[src/rtl/chiplet_pkt_builder.sv]
`default_nettype none
// ============================================================================
// chiplet_pkt_builder : TX packetizer, command + write data -> framed flits
//                       (hdr, addr, data, crc). Optional: PKT_BUILDER_CRC_EN
// Revision: 1.0
// ============================================================================
module chiplet_pkt_builder #(
  parameter logic [4:0] NODE_ID   = 5'd0,
  parameter int         LONG_MAX  = 128,
  parameter int         SHORT_MAX = 16
) (
  input  logic        CLK,
  input  logic        nRST,
  input  logic        req_valid,
  output logic        req_ready,
  input  logic [3:0]  req_fmt,
  input  logic [4:0]  req_dest,
  input  logic [31:0] req_addr,
  input  logic [6:0]  req_len,
  input  logic [3:0]  req_fst_b,
  input  logic [3:0]  req_lst_b,
  input  logic        req_vc,
  input  logic        wdata_valid,
  input  logic [31:0] wdata,
  output logic        wdata_ready,
  output logic        out_valid,
  output logic [39:0] out_flit,
  input  logic        out_ready,
  output logic        busy,
  output logic        fmt_err
);

  localparam logic [3:0] FMT_LONG_READ   = 4'h0;
  localparam logic [3:0] FMT_LONG_WRITE  = 4'h1;
  localparam logic [3:0] FMT_SHORT_READ  = 4'h8;
  localparam logic [3:0] FMT_SHORT_WRITE = 4'h9;
  localparam logic [7:0] LONG_WORDS      = 8'(LONG_MAX);
  localparam logic [7:0] SHORT_WORDS     = 8'(SHORT_MAX);

  typedef enum logic [2:0] {
    IDLE = 3'd0,
    HDR  = 3'd1,
    ADDR = 3'd2,
    DATA = 3'd3,
    CRC  = 3'd4
  } state_t;

  state_t      state, state_nx;
  logic [3:0]  fmt_q;
  logic [4:0]  dest_q;
  logic [31:0] addr_q;
  logic [6:0]  len_q;
  logic [3:0]  fst_q, lst_q;
  logic        vc_q;
  logic [1:0]  pkt_id;
  logic [7:0]  cnt;
  logic [39:0] flit_q, flit_d;
  logic        valid_q, valid_d;

  logic        legal, hs, last_word;
  logic        q_long;
  logic [7:0]  word_n;
  logic [3:0]  s_fmt;
  logic [4:0]  s_dest;
  logic [31:0] s_addr;
  logic [6:0]  s_len;
  logic [3:0]  s_fst, s_lst;
  logic        s_vc;
  logic        s_long;
  logic [31:0] hdr_word;
  logic [7:0]  meta;
  logic [31:0] crc_pay;

  assign legal = (req_fmt == FMT_LONG_READ)  || (req_fmt == FMT_LONG_WRITE) ||
                 (req_fmt == FMT_SHORT_READ) || (req_fmt == FMT_SHORT_WRITE);

  // DATA is a zero-latency pass-through; the other states drive from registers.
  assign out_valid = (state == DATA) ? wdata_valid : valid_q;
  assign out_flit  = (state == DATA) ? {vc_q, pkt_id, NODE_ID, wdata} : flit_q;
  assign hs        = out_valid && out_ready;
  assign busy      = (state != IDLE);

  assign q_long    = (fmt_q == FMT_LONG_READ) || (fmt_q == FMT_LONG_WRITE);
  assign word_n    = q_long ? ((len_q == 7'd0) ? LONG_WORDS : {1'b0, len_q})
                            : ((len_q[3:0] == 4'd0) ? SHORT_WORDS : {4'b0, len_q[3:0]});
  assign last_word = (cnt == (word_n - 8'd1));

  // The header is built on the accept cycle, before the fields are latched.
  assign s_fmt  = (state == IDLE) ? req_fmt   : fmt_q;
  assign s_dest = (state == IDLE) ? req_dest  : dest_q;
  assign s_addr = (state == IDLE) ? req_addr  : addr_q;
  assign s_len  = (state == IDLE) ? req_len   : len_q;
  assign s_fst  = (state == IDLE) ? req_fst_b : fst_q;
  assign s_lst  = (state == IDLE) ? req_lst_b : lst_q;
  assign s_vc   = (state == IDLE) ? req_vc    : vc_q;
  assign s_long = (s_fmt == FMT_LONG_READ) || (s_fmt == FMT_LONG_WRITE);

  assign hdr_word = s_long ? {s_fmt, s_dest, 8'h00, s_lst, s_fst, s_len}
                           : {s_fmt, s_dest, s_addr[18:0], s_len[3:0]};
  assign meta     = {s_vc, pkt_id, NODE_ID};

`ifdef PKT_BUILDER_CRC_EN
  localparam logic [31:0] CRC_POLY = 32'h04C11DB7;
  localparam logic [31:0] CRC_INIT = 32'hFFFFFFFF;

  logic [31:0] crc, crc_d;

  function automatic logic [31:0] crc32_upd(input logic [31:0] c, input logic [31:0] d);
    logic [31:0] r;
    r = c;
    for (int i = 31; i >= 0; i--) begin
      r = {r[30:0], 1'b0} ^ ((r[31] ^ d[i]) ? CRC_POLY : 32'h0);
    end
    return r;
  endfunction

  // CRC covers every handshaked flit up to, not including, the CRC flit.
  always_comb begin
    crc_d = crc;
    if (hs && (state != CRC) && (state != IDLE)) crc_d = crc32_upd(crc, out_flit[31:0]);
  end

  always_ff @(posedge CLK or negedge nRST) begin
    if (!nRST)                     crc <= CRC_INIT;
    else if (hs && (state == CRC)) crc <= CRC_INIT;
    else                           crc <= crc_d;
  end

  assign crc_pay = crc_d;
`else
  assign crc_pay = 32'h0;
`endif

  always_comb begin
    state_nx    = state;
    req_ready   = 1'b0;
    wdata_ready = 1'b0;
    case (state)
      IDLE: begin
        req_ready = 1'b1;
        if (req_valid && legal) state_nx = HDR;
      end
      HDR: begin
        if (hs) begin
          if (q_long)                        state_nx = ADDR;
          else if (fmt_q == FMT_SHORT_WRITE) state_nx = DATA;
          else                               state_nx = CRC;
        end
      end
      ADDR: begin
        if (hs) state_nx = (fmt_q == FMT_LONG_WRITE) ? DATA : CRC;
      end
      DATA: begin
        wdata_ready = out_ready;
        if (hs && last_word) state_nx = CRC;
      end
      CRC: begin
        if (hs) state_nx = IDLE;
      end
      default: state_nx = IDLE;
    endcase
  end

  always_comb begin
    flit_d  = 40'h0;
    valid_d = 1'b0;
    case (state_nx)
      HDR: begin
        flit_d  = {meta, hdr_word};
        valid_d = 1'b1;
      end
      ADDR: begin
        flit_d  = {meta, s_addr};
        valid_d = 1'b1;
      end
      CRC: begin
        flit_d  = {meta, crc_pay};
        valid_d = 1'b1;
      end
      default: begin
        flit_d  = 40'h0;
        valid_d = 1'b0;
      end
    endcase
  end

  always_ff @(posedge CLK or negedge nRST) begin
    if (!nRST) begin
      state   <= IDLE;
      flit_q  <= 40'h0;
      valid_q <= 1'b0;
      fmt_err <= 1'b0;
      pkt_id  <= 2'd0;
      cnt     <= 8'd0;
      fmt_q   <= 4'h0;
      dest_q  <= 5'd0;
      addr_q  <= 32'h0;
      len_q   <= 7'd0;
      fst_q   <= 4'h0;
      lst_q   <= 4'h0;
      vc_q    <= 1'b0;
    end else begin
      state   <= state_nx;
      flit_q  <= flit_d;
      valid_q <= valid_d;
      fmt_err <= (state == IDLE) && req_valid && !legal;
      if ((state == IDLE) && req_valid && legal) begin
        fmt_q  <= req_fmt;
        dest_q <= req_dest;
        addr_q <= req_addr;
        len_q  <= req_len;
        fst_q  <= req_fst_b;
        lst_q  <= req_lst_b;
        vc_q   <= req_vc;
      end
      if ((state == DATA) && hs) cnt <= last_word ? 8'd0 : cnt + 8'd1;
      if ((state == CRC) && hs)  pkt_id <= pkt_id + 2'd1;
    end
  end

endmodule
`default_nettype wire

[config.mk]
export PLATFORM = ihp-sg13g2
export DESIGN_NAME = chiplet_pkt_builder
export DESIGN_NICKNAME = d
export VERILOG_FILES = /design/src/rtl/chiplet_pkt_builder.sv
export SDC_FILE = /design/constraint.sdc
export NUM_CORES = 1
export LEC_CHECK = 0
export ABC_AREA = 1
export ABC_CLOCK_PERIOD_IN_PS = 1500
export BUFFER_PORTS_ARGS = -buffer_cell sg13g2_buf_2
export CAP_MARGIN = 20
export CORE_MARGIN = 20
export CORE_UTILIZATION = 43
export CTS_CLUSTER_SIZE = 7
export DETAILED_ROUTE_END_ITERATION = 6
export GPL_ROUTABILITY_DRIVEN = 0
export PLACE_DENSITY_LB_ADDON = 0.05
export SYNTH_ARGS = -nofsm -noshare
export SYNTH_HDL_FRONTEND = slang
export SYNTH_SLANG_ARGS = --single-unit
[constraint.sdc]
create_clock -name CLK -period 1.5 [get_ports CLK]
set_input_delay 0.15 -clock CLK [delete_from_list [all_inputs] [get_ports CLK]]
set_output_delay 0.15 -clock CLK [all_outputs]
set_load 0.005 [all_outputs]
# --- Yosys cells after proc, flatten, opt, wreduce, memory -nomap -nowiden ---
# Index checks and enable logic that the tools add are counted.
# W data, S select, Z words.
totals:
  elab_cells: 79
  output_inout_bits: 45
  reg_bits: 112
  inputBits: 94
classes:
  n_addsub: 3
  n_eq_ne: 14
  muxes: 27
  reduce_logical: 22
op_table:
  columns: ["op", "n"]
  rows:
  - ["$pmux W40 S3", 1]
  - ["$mux W40", 1]
  - ["$mux W32", 1]
  - ["$mux W3", 8]
  - ["$mux W8", 3]
  - ["$mux W23", 1]
  - ["$logic_not A4 Y1", 4]
  - ["$pmux W3 S5", 1]
  - ["$eq A4 B1 Y1 const B", 3]
  - ["$eq A4 B4 Y1 const B", 3]
  - ["$mux W4", 3]
  - ["$mux W5", 2]
  - ["$eq A3 B2 Y1 const B", 3]
  - ["$add A8 B1 Y8 const B", 1]
  - ["$eq A8 B8 Y1", 1]
  - ["$logic_and A1 B1 Y1", 8]
  - ["$sub A8 B1 Y8 const B", 1]
  - ["$logic_not A7 Y1", 1]
  - ["$mux W7", 1]
  - ["$eq A3 B1 Y1 const B", 2]
  - ["$eq A3 B3 Y1 const B", 2]
  - ["$logic_or A1 B1 Y1", 5]
  - ["$mux W1", 5]
  - ["$logic_not A3 Y1", 1]
  - ["other kinds (4)", 4]

# --- Longest topological paths before layout ---
# Gate-level depths: netlist of run 1.
depth:
  depth_word: 11
  mapped_depth: 16
  depth_no_buf: 15

# --- Least setup slack after synthesis of run 1 ---
# No wires, ideal clock.
synth_path:
  path_kind: "register to register"
  startpoint: "register len_q[1]"
  endpoint: "register flit_q[11]"
  t_arrival_ns: 1.288
  path_buffers: 2
  setup_ns: 0.128
  required_ns: 1.372
  synth_period_minus_slack_ns: 1.416
  setup_slack_ns: 0.084
  path_stages_with_launch: 13
  path_cell_list: "dfrbpq_1 -> nor2_2 -> nand3_1 -> nor2_1 -> nand2_2 -> xnor2_1 -> nor2_1 -> nand3_1 -> nand2_2 -> nand3_1 -> buf_4 -> buf_4 -> o21ai_1"
synth_via:
  elab_chain_len: 10
  word_cells_on_any_way: 14
  classes_between: "1 x add/sub; 4 x eq/ne; 6 x mux; 3 x reduce/logical"
synth_lines:
  columns: ["item", "line_no", "text"]
  rows:
  - ["start, declared", "52", "logic [6:0] len_q;"]
  - ["start signal, assigned", "211", "len_q <= req_len;"]
  - ["$logic_not A7 Y1 / $logic_not A4 Y1 (equally long branches)", "84, 85", null]
  - ["$mux W8 / $mux W5 (equally long branches)", "84, 85", null]
  - ["$mux W8 (*)", "84", "assign word_n = q_long ? ((len_q == 7'd0) ? LONG_WORDS : {1'b0, len_q})"]
  - ["$sub A8 B1 Y8 (*)", "86", "assign last_word = (cnt == (word_n - 8'd1));"]
  - ["$eq A8 B8 Y1 (*)", "86", null]
  - ["$logic_and A1 B1 Y1 (*)", "155", "if (hs && last_word) state_nx = CRC;"]
  - ["$mux W3 (*)", "155", null]
  - ["$pmux W3 S5 (*)", "138", "case (state)"]
  - ["$eq A3 B3 Y1, or another cell as far along", "167", "case (state_nx)"]
  - ["$pmux W40 S3 (*)", "167", null]
  - ["net flit_d[11]", "57", "logic [39:0] flit_q, flit_d;"]
  - ["end signal, assigned", "204", "flit_q <= flit_d;"]
  - ["end, declared", "57", null]
# Mark *: on every way through the listed nets, which the timed path passes. The rest lies on a longest branch.
# A chain may end at the register's enable or synchronous reset.

# --- Worst setup path in the final report of run 1 ---
layout_path:
  startpoint: "register state[0]"
  endpoint: "register flit_q[10]"
layout_via:
  elab_chain_len: 8
  word_cells_on_any_way: 25
  classes_between: "8 x eq/ne; 12 x mux; 5 x reduce/logical"
layout_lines:
  columns: ["item", "line_no", "text"]
  rows:
  - ["start, declared", "48", "state_t state, state_nx;"]
  - ["start signal, assigned", "203", "state <= state_nx;"]
  - ["$eq A3 B2 Y1", "78, 138", null]
  - ["$mux W1", "78", "assign out_valid = (state == DATA) ? wdata_valid : valid_q;"]
  - ["$logic_and A1 B1 Y1", "80", "assign hs = out_valid && out_ready;"]
  - ["$logic_and A1 B1 Y1", "155", null]
  - ["$mux W3", "155", null]
  - ["$pmux W3 S5", "138", null]
  - ["$eq A3 B3 Y1, or another cell as far along", "167", null]
  - ["$pmux W40 S3 (*)", "167", null]
  - ["net flit_d[10]", "57", null]
# Marks and branches as above.

==> results of run 1 <==
==> repair_timing <==
action / 4_1_cts / 5_1_grt
setup endpoints to repair: 67 / 65
hold buffers: 1 / 0
pin swaps: 5 / 5
gates cloned: 0 / 0
resized for setup: 40 / 24
endpoints found under the hold margin: 1 / 0
setup buffers: 4 / 6
==> metrics by stage <==
step                TNS [ns]    util  setup slack (ns)  std cells  instance area [um2]
global placement     -0.4601  0.5256          -0.05493        922                12280
floorplan                  0       -           0.08408        704                10330
finish                -4.169  0.5735           -0.1638        955                13400
global route          -8.601  0.5735           -0.2716        955                13400
CTS                   -2.845  0.5672           -0.1172        949                13260
detailed placement    -5.590  0.5256           -0.2104        922                12280
==> cells in the mapped netlist <==
| library cell | instances | area, um2 |
|---|---|---|
| nand2_1 | 151 | 1096 |
| o21ai_1 | 116 | 1052 |
| dfrbpq_1 | 107 | 5242 |
| inv_1 | 82 | 446.3 |
| nor2_1 | 63 | 457.2 |
| a21oi_1 | 39 | 353.8 |
| buf_1 | 36 | 261.3 |
| mux2_1 | 36 | 653.2 |
| nand3_1 | 11 | 99.79 |
| nor3_1 | 10 | 90.72 |
| xnor2_1 | 9 | 130.6 |
| nor2b_1 | 8 | 72.58 |
| buf_4 | 5 | 72.58 |
| nand2_2 | 5 | 54.43 |
| inv_2 | 4 | 29.03 |
| nand2b_1 | 4 | 36.29 |
| nor2_2 | 3 | 32.66 |
| and2_1 | 2 | 18.14 |
| and3_1 | 2 | 25.40 |
| buf_2 | 2 | 18.14 |
| nand3b_1 | 1 | 12.70 |
| nand4_1 | 1 | 10.89 |
| nor3_2 | 1 | 16.33 |
| nor4_1 | 1 | 10.89 |
| tielo | 1 | 7.258 |
==> flip-flops by register name, indices dropped and copies added, names as in the netlist <==
name     count
fmt_q        4
pkt_id       2
fst_q        4
len_q        7
dest_q       5
valid_q      1
state        3
flit_q      35
cnt          8
fmt_err      1
addr_q      32
vc_q         1
lst_q        4
==> critical path, stage by stage (launching register included) <==
cell	delay, ns
dfrbpq_1	0.19
inv_2	0.04
nor2_2	0.05
nand2_2	0.08
o21ai_1	0.15
nand2_2	0.12
a21oi_1	0.11
nand2b_1	0.10
nand2_1	0.07
inv_1	0.05
nand3_1	0.17
inv_2	0.16
buf_8	0.13
nand2_2	0.05
o21ai_1	0.05
==> kinds of logic after synthesis <==
family | count (synthesis) | synth area share
buffers and inverters | 129 | 0.08032
DFF | 107 | 0.5089
other | 1 | 0.0007046
muxes | 36 | 0.06341
AOI/OAI and AO/OA | 155 | 0.1365
and+or+nand+nor | 263 | 0.1975
xor gates and xnor gates | 9 | 0.01268
==> routing by layer <==
layer / GRT usage / up-vias
Metal3: 0.1342 / 76
Metal1: - / 2824
Metal4: 0.001163 / 0
Metal2: 0.1960 / 2373
Metal5: 0 / -
==> layout make-up <==
type,count,area (um2),area share
Clock buffer,17,749.3,0.05591
Clock inverter,5,27.22,0.002031
Inverter,86,480.8,0.03587
Multi-Input combinational cell,463,4338,0.3237
Sequential cell,107,5245,0.3914
Tie cell,5,36.29,0.002707
Timing Repair Buffer,272,2526,0.1884
==> layout by cell type, fill, tap and decap left out, drive strengths merged <==
cell type	count
a21oi	39
mux2	36
nor2	66
and3	2
nor4	1
nand4	1
nand3	11
nand3b	1
nand2	156
inv	91
nor2b	8
and2	2
buf	288
xnor2	9
dfrbpq	107
o21ai	116
nand2b	4
nor3	11
dlygate4sd3	1
tielo	5
==> power groups by stage <==
stage	Sequential, uW	Combinational, uW	Clock (uW)
final	5620	4490	2430
after floorplan	5580	2460	0
after CTS	5630	4390	2470
after global placement	5640	4080	0
after detailed placement	5660	4150	0
after global routing	5700	5010	2580
==> how the worst max path moves through the flow <==
stage	startpoint	to	cells after the start	slack [ns]
5_1_grt	state[0]	flit_q[4]	17	-0.27
3_3_place_gp	len_q[1]	flit_q[16]	15	-0.05
4_1_cts	len_q[0]	flit_q[4]	16	-0.12
3_5_place_dp	fmt_q[1]	flit_q[16]	15	-0.21
6_report	state[0]	flit_q[10]	14	-0.16
2_1_floorplan	len_q[1]	flit_q[11]	12	0.08
==> flow_summary.ini, run 1 <==
[drt]
routed-wl-metal3_um = 10350
top_layer = Metal4
postRouteAntennaNets = 0
viasPerCell = 5.521
routed_wl_um = 22580
drt_iter0_markers = 178
wl_metal4_um = 406
drc = 0
vias = 5273
wl_per_cell_um = 23.65
wl_metal2_um = 11820
first_pass_iters = 6

[sta]
hold_violations = 0
fmax_ghz = 0.6010
holdWs_ns = 0.04118
fin_ws_ns = -0.1638
drv_slew = 0
fin_crit_ns = 1.664
setup_violations = 36
finClkSkew_ns = 0.003228
relSlewSlack = 0.8979
rsz0062_at_grt = true
tightest_slew_ns = 0.2559
drv_fanout = 1
fin_crit_sh = 1.109

[logic_synthesis]
syn_inst = 700
syn_avg_cell_area_um2 = 14.71
netlist-cell-type-count = 25
yosysWarnings = 1
ys_seq_area_frac = 0.5089
syn-cell-area_um2 = 10300
yosys_register_bits = 107

[die]
num_rows = 40
die_area_um2 = 37940
dieWidth_um = 194.8
die_y_um = 194.8
io_pins = 139
start_util = 0.4408
num_tap_cells = 0
coreArea_um2 = 23370

[pwr]
power_density_nw_per_um2 = 935.7
ir_drop_mv = 18.74
clockPowerShare = 0.194
intPower_uw = 8984
combPwrFrac = 0.358
total_power_uw = 12540
switchingPower_uw = 3557
switching_share = 0.2836
p_leak_uw = 0.7071
seqPwrFrac = 0.448

[critical_path]
worstRegToRegCells = 14
crit_path_max_fanout = 8
arrival_ns = 1.82
cp.required_ns = 1.66
worstSetupStartpointType = flop
r2r-end = flit_q[10]
reg2reg_slack_ns = -0.16
path_class = reg -> reg
rr_startpoint = state[0]
endpoint_kind = flop

[clocking]
numClockSinks = 107
htree_levels = 4
cts_tree = done
clk_latency_ns = 0.30
max-clock-path-buffers = 2
root_buffer = buf_8
path_clk_slew_ns = 0.03
cts_buffers = 17

[min_path]
hold-path-endpoint = addr_q[31]
hold_depth = 2
hp-start = req_addr[31]
hold_class = in -> reg

[global_routing]
grt_max_degree = 17
antenna_found_initial = 0
grt_pass1_wl_um = 35700
grt_usage = 0.08113
overflow = 0
grt_pass1_vias = 5512

[status]
violations = fanout limit, setup timing
status = finished with violations

[cells_and_area]
nNetsFinal = 1046
diodes = 0
syn2layout_area_growth_pct = 30.12
n_fill_cell = 1307
drive_gt1_frac = 0.2450

[placement]
io_buffers = 133
dp_hpwl_um = 18300

[job]
drv_cap = 0
Power figures use the tool's default switching activity.
==> inputs of run 2 (changes only) <==
- CORE_UTILIZATION: 43 -> 50
==> run 2 against run 1 <==
Compared with the run above: the flow still finishes with violations (fanout limit, setup timing); via count is 0.55% higher; final cell count is 0.94% lower; worst setup slack better by 0.063 ns; critical endpoint is now flit_q[3]; largest power group unchanged; highest routed layer unchanged.
==> flow_summary.ini, run 2 (synthesis gave the netlist of run 1 again) <==
[status]
status = finished with violations
violations = fanout limit, setup timing

[critical_path]
critPathBufInv = 3
rr_startpoint = len_q[0]
crit_path_max_fanout = 8
path_common_cell = nand3_1
path_class = reg -> reg
crit_chain = nor2_2 -> nand3_1 -> buf_4 -> nor2_1 -> nand2_2 -> xnor2_1 -> nor2_2 -> nand3_1 -> nand2_2 -> nand3_1 -> inv_2 -> buf_8 -> nand2_1 -> o21ai_1
arrival_ns = 1.76
r2r-end = flit_q[3]
cpLargestDelayFamily = simple AND/OR/NAND/NOR gates
worstRegToRegCells = 14
worstSetupStartpointType = flop
endpoint_kind = flop
cp.required_ns = 1.66
cp_slowest_stage_delay_ns = 0.18
reg2reg_slack_ns = -0.10
slowest_stage = dfrbpq_1

[sta]
drv_slew = 0
tightest_slew_ns = 0.2610
rsz0062_at_grt = true
setup_violations = 36
drv_fanout = 1
fin_crit_ns = 1.601
hold_violations = 0
finClkSkew_ns = 0.006634
fmax_ghz = 0.6247
relSlewSlack = 0.8959
fin_crit_sh = 1.067
fin_ws_ns = -0.1007

[global_routing]
use_metal3 = 0.1366
grt_usage = 0.08717
grt_pass1_vias = 5437
grt_max_degree = 17
use_metal4 = 0.001608
busiest_layer = Metal2
metal2_usage = 0.2203
overflow = 0
antenna_found_initial = 0
grt_pass1_wl_um = 33800

[pwr]
ir_drop_mv = 17.75
p_leak_uw = 0.5107
power_density_nw_per_um2 = 926.4

[die]
dieWidth_um = 183.5
die_y_um = 183.5
io_pins = 139
coreArea_um2 = 20010
num_rows = 37
start_util = 0.5149
die_area_um2 = 33680
num_tap_cells = 0

[drt]
first_pass_iters = 4
routed-wl-metal3_um = 9609
viasPerCell = 5.605
postRouteAntennaNets = 0
wl_metal4_um = 574
routed_wl_um = 21850
drt_iter0_markers = 229
vias = 5302
wl_metal2_um = 11670
wl_per_cell_um = 23.10
drc = 0

[placement]
placed_area_um2 = 12170
dp_hpwl_um = 17680
dp.cells = 917
io_buffers = 133

[cells_and_area]
final_util = 0.6577
stdcell_area_um2 = 13160
stdcell_count = 946
diodes = 0
n_fill_cell = 1051
drive_gt1_frac = 0.2304
syn2layout_area_growth_pct = 27.74
largest_reg_flops = 35
largest_registers = flit_q x35, addr_q x32, cnt x8
layout_common_cells = buf_2, nand2_1, o21ai_1
regMostFlops = flit_q
nNetsFinal = 1037
final_common_cell = buf_2

[min_path]
hp-start = req_valid
hold_depth = 3
hold-path-endpoint = fmt_err
hold_class = in -> reg

[job]
drv_cap = 0

[clocking]
clk_latency_ns = 0.30
htree_levels = 4
numClockSinks = 107
root_buffer = buf_8
hold_buffers = 0
max-clock-path-buffers = 2
cts_tree = done
path_clk_slew_ns = 0.03
cts_buffers = 17
run 2: cell types whose count changed in the layout (fill, tap and decap cells not counted), sizes merged:
cell         change
buf              -8
dlygate4sd3      -1
run 2: area by class of cell:
class                   instances  area, um2  share of cell area
flip-flops and latches        107       5249              0.3989
inverters                      86      488.1             0.03709
clock buffers                  17      749.3             0.05695
clock inverters                 5      27.22            0.002068
repair buffers                263       2290              0.1740
multi-input cells             463       4318              0.3282
tie cells                       5      36.29            0.002758
run 2: per-stage QoR:
step	setup WS (ns)	hold slack [ns]	TNS (ns)	power (uW)
2_1_floorplan	0.08408	0.2376	0	8049
3_3_place_gp	-0.05934	0.2689	-0.8939	9420
3_5_place_dp	-0.1479	0.2715	-3.822	9537
4_1_cts	-0.06976	0.003255	-1.392	12100
5_1_grt	-0.2549	0.006783	-7.591	12900
6_report	-0.1007	0.02280	-2.796	12190
run 2: repair_timing:
item,CTS,global route
cloned,0,0
setup endpoints to repair,54,85
setup buffers,3,4
resized for setup,22,25
pin swaps,5,4
run 2: how the worst max path moves through the flow:
| stage | from | cells past startpoint | endpoint | slack [ns] |
|---|---|---|---|---|
| finish | len_q[0] | 14 | flit_q[3] | -0.10 |
| global route | len_q[1] | 14 | flit_q[0] | -0.25 |
| CTS | len_q[0] | 13 | flit_q[5] | -0.07 |
| detailed placement | fmt_q[2] | 16 | flit_q[12] | -0.15 |
| global placement | fmt_q[2] | 16 | flit_q[9] | -0.06 |
| floorplan | len_q[1] | 12 | flit_q[11] | 0.08 |
run 2: report_power, final:
group,switching (uW),internal (uW),total (uW)
logic,2360,1780,4140
registers,311,5310,5630
clock network,818,1610,2430
total,3490,8700,12200
run 2: tightest hold or removal path, stage by stage:
cell and delay [ns]:
buf_2 0.06, inv_1 0.03, nor3_1 0.04
run 2: per-layer routing:
layer | vias up | share of wire
Metal2 | 2385 | 0.53
Metal1 | 2808 | -
Metal5 | - | 0
Metal3 | 109 | 0.44
Metal4 | 0 | 0.026
==> inputs of run 3 (changes only) <==
- ABC_CLOCK_PERIOD_IN_PS: 1500 -> 1670
- CORE_UTILIZATION: 50 -> 53
- clock period: 1.5 -> 1.67 ns (I/O delays scaled with it)
==> run 3 against run 2 <==
Compared with the run above: the flow finishes with violations (fanout limit); cell area decreased by 1.4%; final cell count decreased by 3.5%; sequential power decreased by 9.9%; critical path depth decreased by 1; utilization increased by 2.7 points; critical path type unchanged; largest power group unchanged.
==> flow_summary.ini, run 3 (synthesis gave the netlist of run 1 again) <==
[status]
status = finished with violations
violations = fanout limit

[clocking]
htree_levels = 4
root_buffer = buf_8
cts_tree = done
hold_buffers = 0
max-clock-path-buffers = 2
path_clk_slew_ns = 0.03
cts_buffers = 17
clk_latency_ns = 0.30
numClockSinks = 107

[critical_path]
endpoint_kind = flop
critPathBufInv = 3
reg2reg_slack_ns = 0.04
worstRegToRegCells = 13
r2r-end = flit_q[8]
path_depth = 13
endpoint = flit_q[8]
rr_startpoint = len_q[1]
crit_chain = nor2_2 -> nand3_1 -> nor2_1 -> nand2_2 -> xnor2_1 -> nor2_2 -> nand3_1 -> nand2_2 -> nand3_1 -> buf_4 -> buf_4 -> buf_4 -> o21ai_1
arrival_ns = 1.79
cpLargestDelayFamily = simple AND/OR/NAND/NOR gates
crit_path_max_fanout = 7
path_class = reg -> reg
cp.required_ns = 1.83
cp_slowest_stage_delay_ns = 0.19
slowest_stage = dfrbpq_2
crit_start = len_q[1]
worstSetupStartpointType = flop

[drt]
top_layer = Metal5
vias = 5151
drc = 0
routed-wl-metal3_um = 9317
wl_metal4_um = 585
drt_iter0_markers = 220
postRouteAntennaNets = 0
viasPerCell = 5.642
first_pass_iters = 4
wl_per_cell_um = 24.41
wl_metal2_um = 12360
routed_wl_um = 22290

[pwr]
ir_drop_mv = 10.23
power_density_nw_per_um2 = 844.4
p_leak_uw = 0.4580

[cells_and_area]
layout_common_cells = buf_2, nand2_1, o21ai_1
stdcell_area_um2 = 12970
n_fill_cell = 948
final_common_cell = buf_2
regMostFlops = flit_q
largest_reg_flops = 35
drive_gt1_frac = 0.2453
largest_registers = flit_q x35, addr_q x32, cnt x8
regArea_um2 = 5247
syn2layout_area_growth_pct = 25.95
diodes = 0
nNetsFinal = 1004
multiInputGateArea_um2 = 4344

[die]
io_pins = 139
die_area_um2 = 32190
die_y_um = 179.4
start_util = 0.5438
num_tap_cells = 0
num_rows = 36
coreArea_um2 = 18940
dieWidth_um = 179.4

[sta]
hold_violations = 0
holdWs_ns = 0.03584
tightest_slew_ns = 0.2769
setup_violations = 0
fin_crit_ns = 1.632
rsz0062_at_grt = true
fmax_ghz = 0.6128
drv_slew = 0
fin_crit_sh = 0.9771
drv_fanout = 1
relSlewSlack = 0.8896
finClkSkew_ns = 0.007970

[global_routing]
grt_pass1_wl_um = 34220
grt_max_degree = 17
antenna_found_initial = 0
grt_usage = 0.09289
overflow = 0
grt_pass1_vias = 5254

[placement]
placed_area_um2 = 11900
io_buffers = 133
dp_hpwl_um = 17770

[min_path]
hold_class = in -> reg

[job]
drv_cap = 0
[run 3: cell types whose count changed in the layout (fill, tap and decap cells not counted), sizes merged]
cell	change
buf	-33
[run 3: how the worst min path moves through the flow]
stage	endpoint	depth (start not counted)	slack [ns]	from
floorplan	fmt_err	2	0.25	req_valid
global placement	flit_q[38]	1	0.26	pkt_id[1]
detailed placement	flit_q[38]	1	0.27	pkt_id[1]
CTS	fmt_err	3	0.008	req_valid
global route	fmt_err	3	0.02	req_valid
finish	fmt_err	3	0.04	req_valid
[run 3: per-layer routing]
metal,vias to the layer above,global-route usage
Metal1,2735,-
Metal5,-,0
Metal3,104,0.1416
Metal4,2,0
Metal2,2310,0.2412
[run 3: metrics by stage]
step / worst slack, ns / TNS [ns] / power [uW] / util / instances
global route: -0.06493 / -1.360 / 11590 / 0.6849 / 913
finish: 0.03824 / 0 / 10950 / 0.6849 / 913
floorplan: 0.2541 / 0 / 7229 / - / 704
CTS: 0.008564 / 0 / 10680 / 0.6703 / 907
detailed placement: -0.03096 / -0.2176 / 8444 / 0.6282 / 884
global placement: 0.04950 / 0 / 8317 / 0.6282 / 884
[run 3: cell type report]
| class | count | area share |
|---|---|---|
| clock inverters | 5 | 0.002098 |
| clock buffers | 17 | 0.05776 |
| repair buffers | 230 | 0.1608 |
| flip-flops and latches | 107 | 0.4045 |
| multi-input cells | 463 | 0.3348 |
| inverters | 86 | 0.03720 |
| tie cells | 5 | 0.002797 |
[run 3: worst reg2reg max path, stage by stage, from the launching register on]
cell and delay, ns:
dfrbpq_2 0.19, nor2_2 0.07, nand3_1 0.17, nor2_1 0.12
nand2_2 0.10, xnor2_1 0.13, nor2_2 0.06, nand3_1 0.09
nand2_2 0.08, nand3_1 0.09, buf_4 0.10, buf_4 0.10
buf_4 0.09, o21ai_1 0.10
[run 3: repair_timing]
item                       CTS  global route
gates cloned                 0             0
pin swaps                    0            15
gates resized for setup      4            56
setup buffers                1             6
setup endpoints to repair   26            57
[run 3: report_power, final]
group | internal [uW] | switching, uW
Clock | 1440 | 735
Combinational | 1580 | 2120
Sequential | 4770 | 302
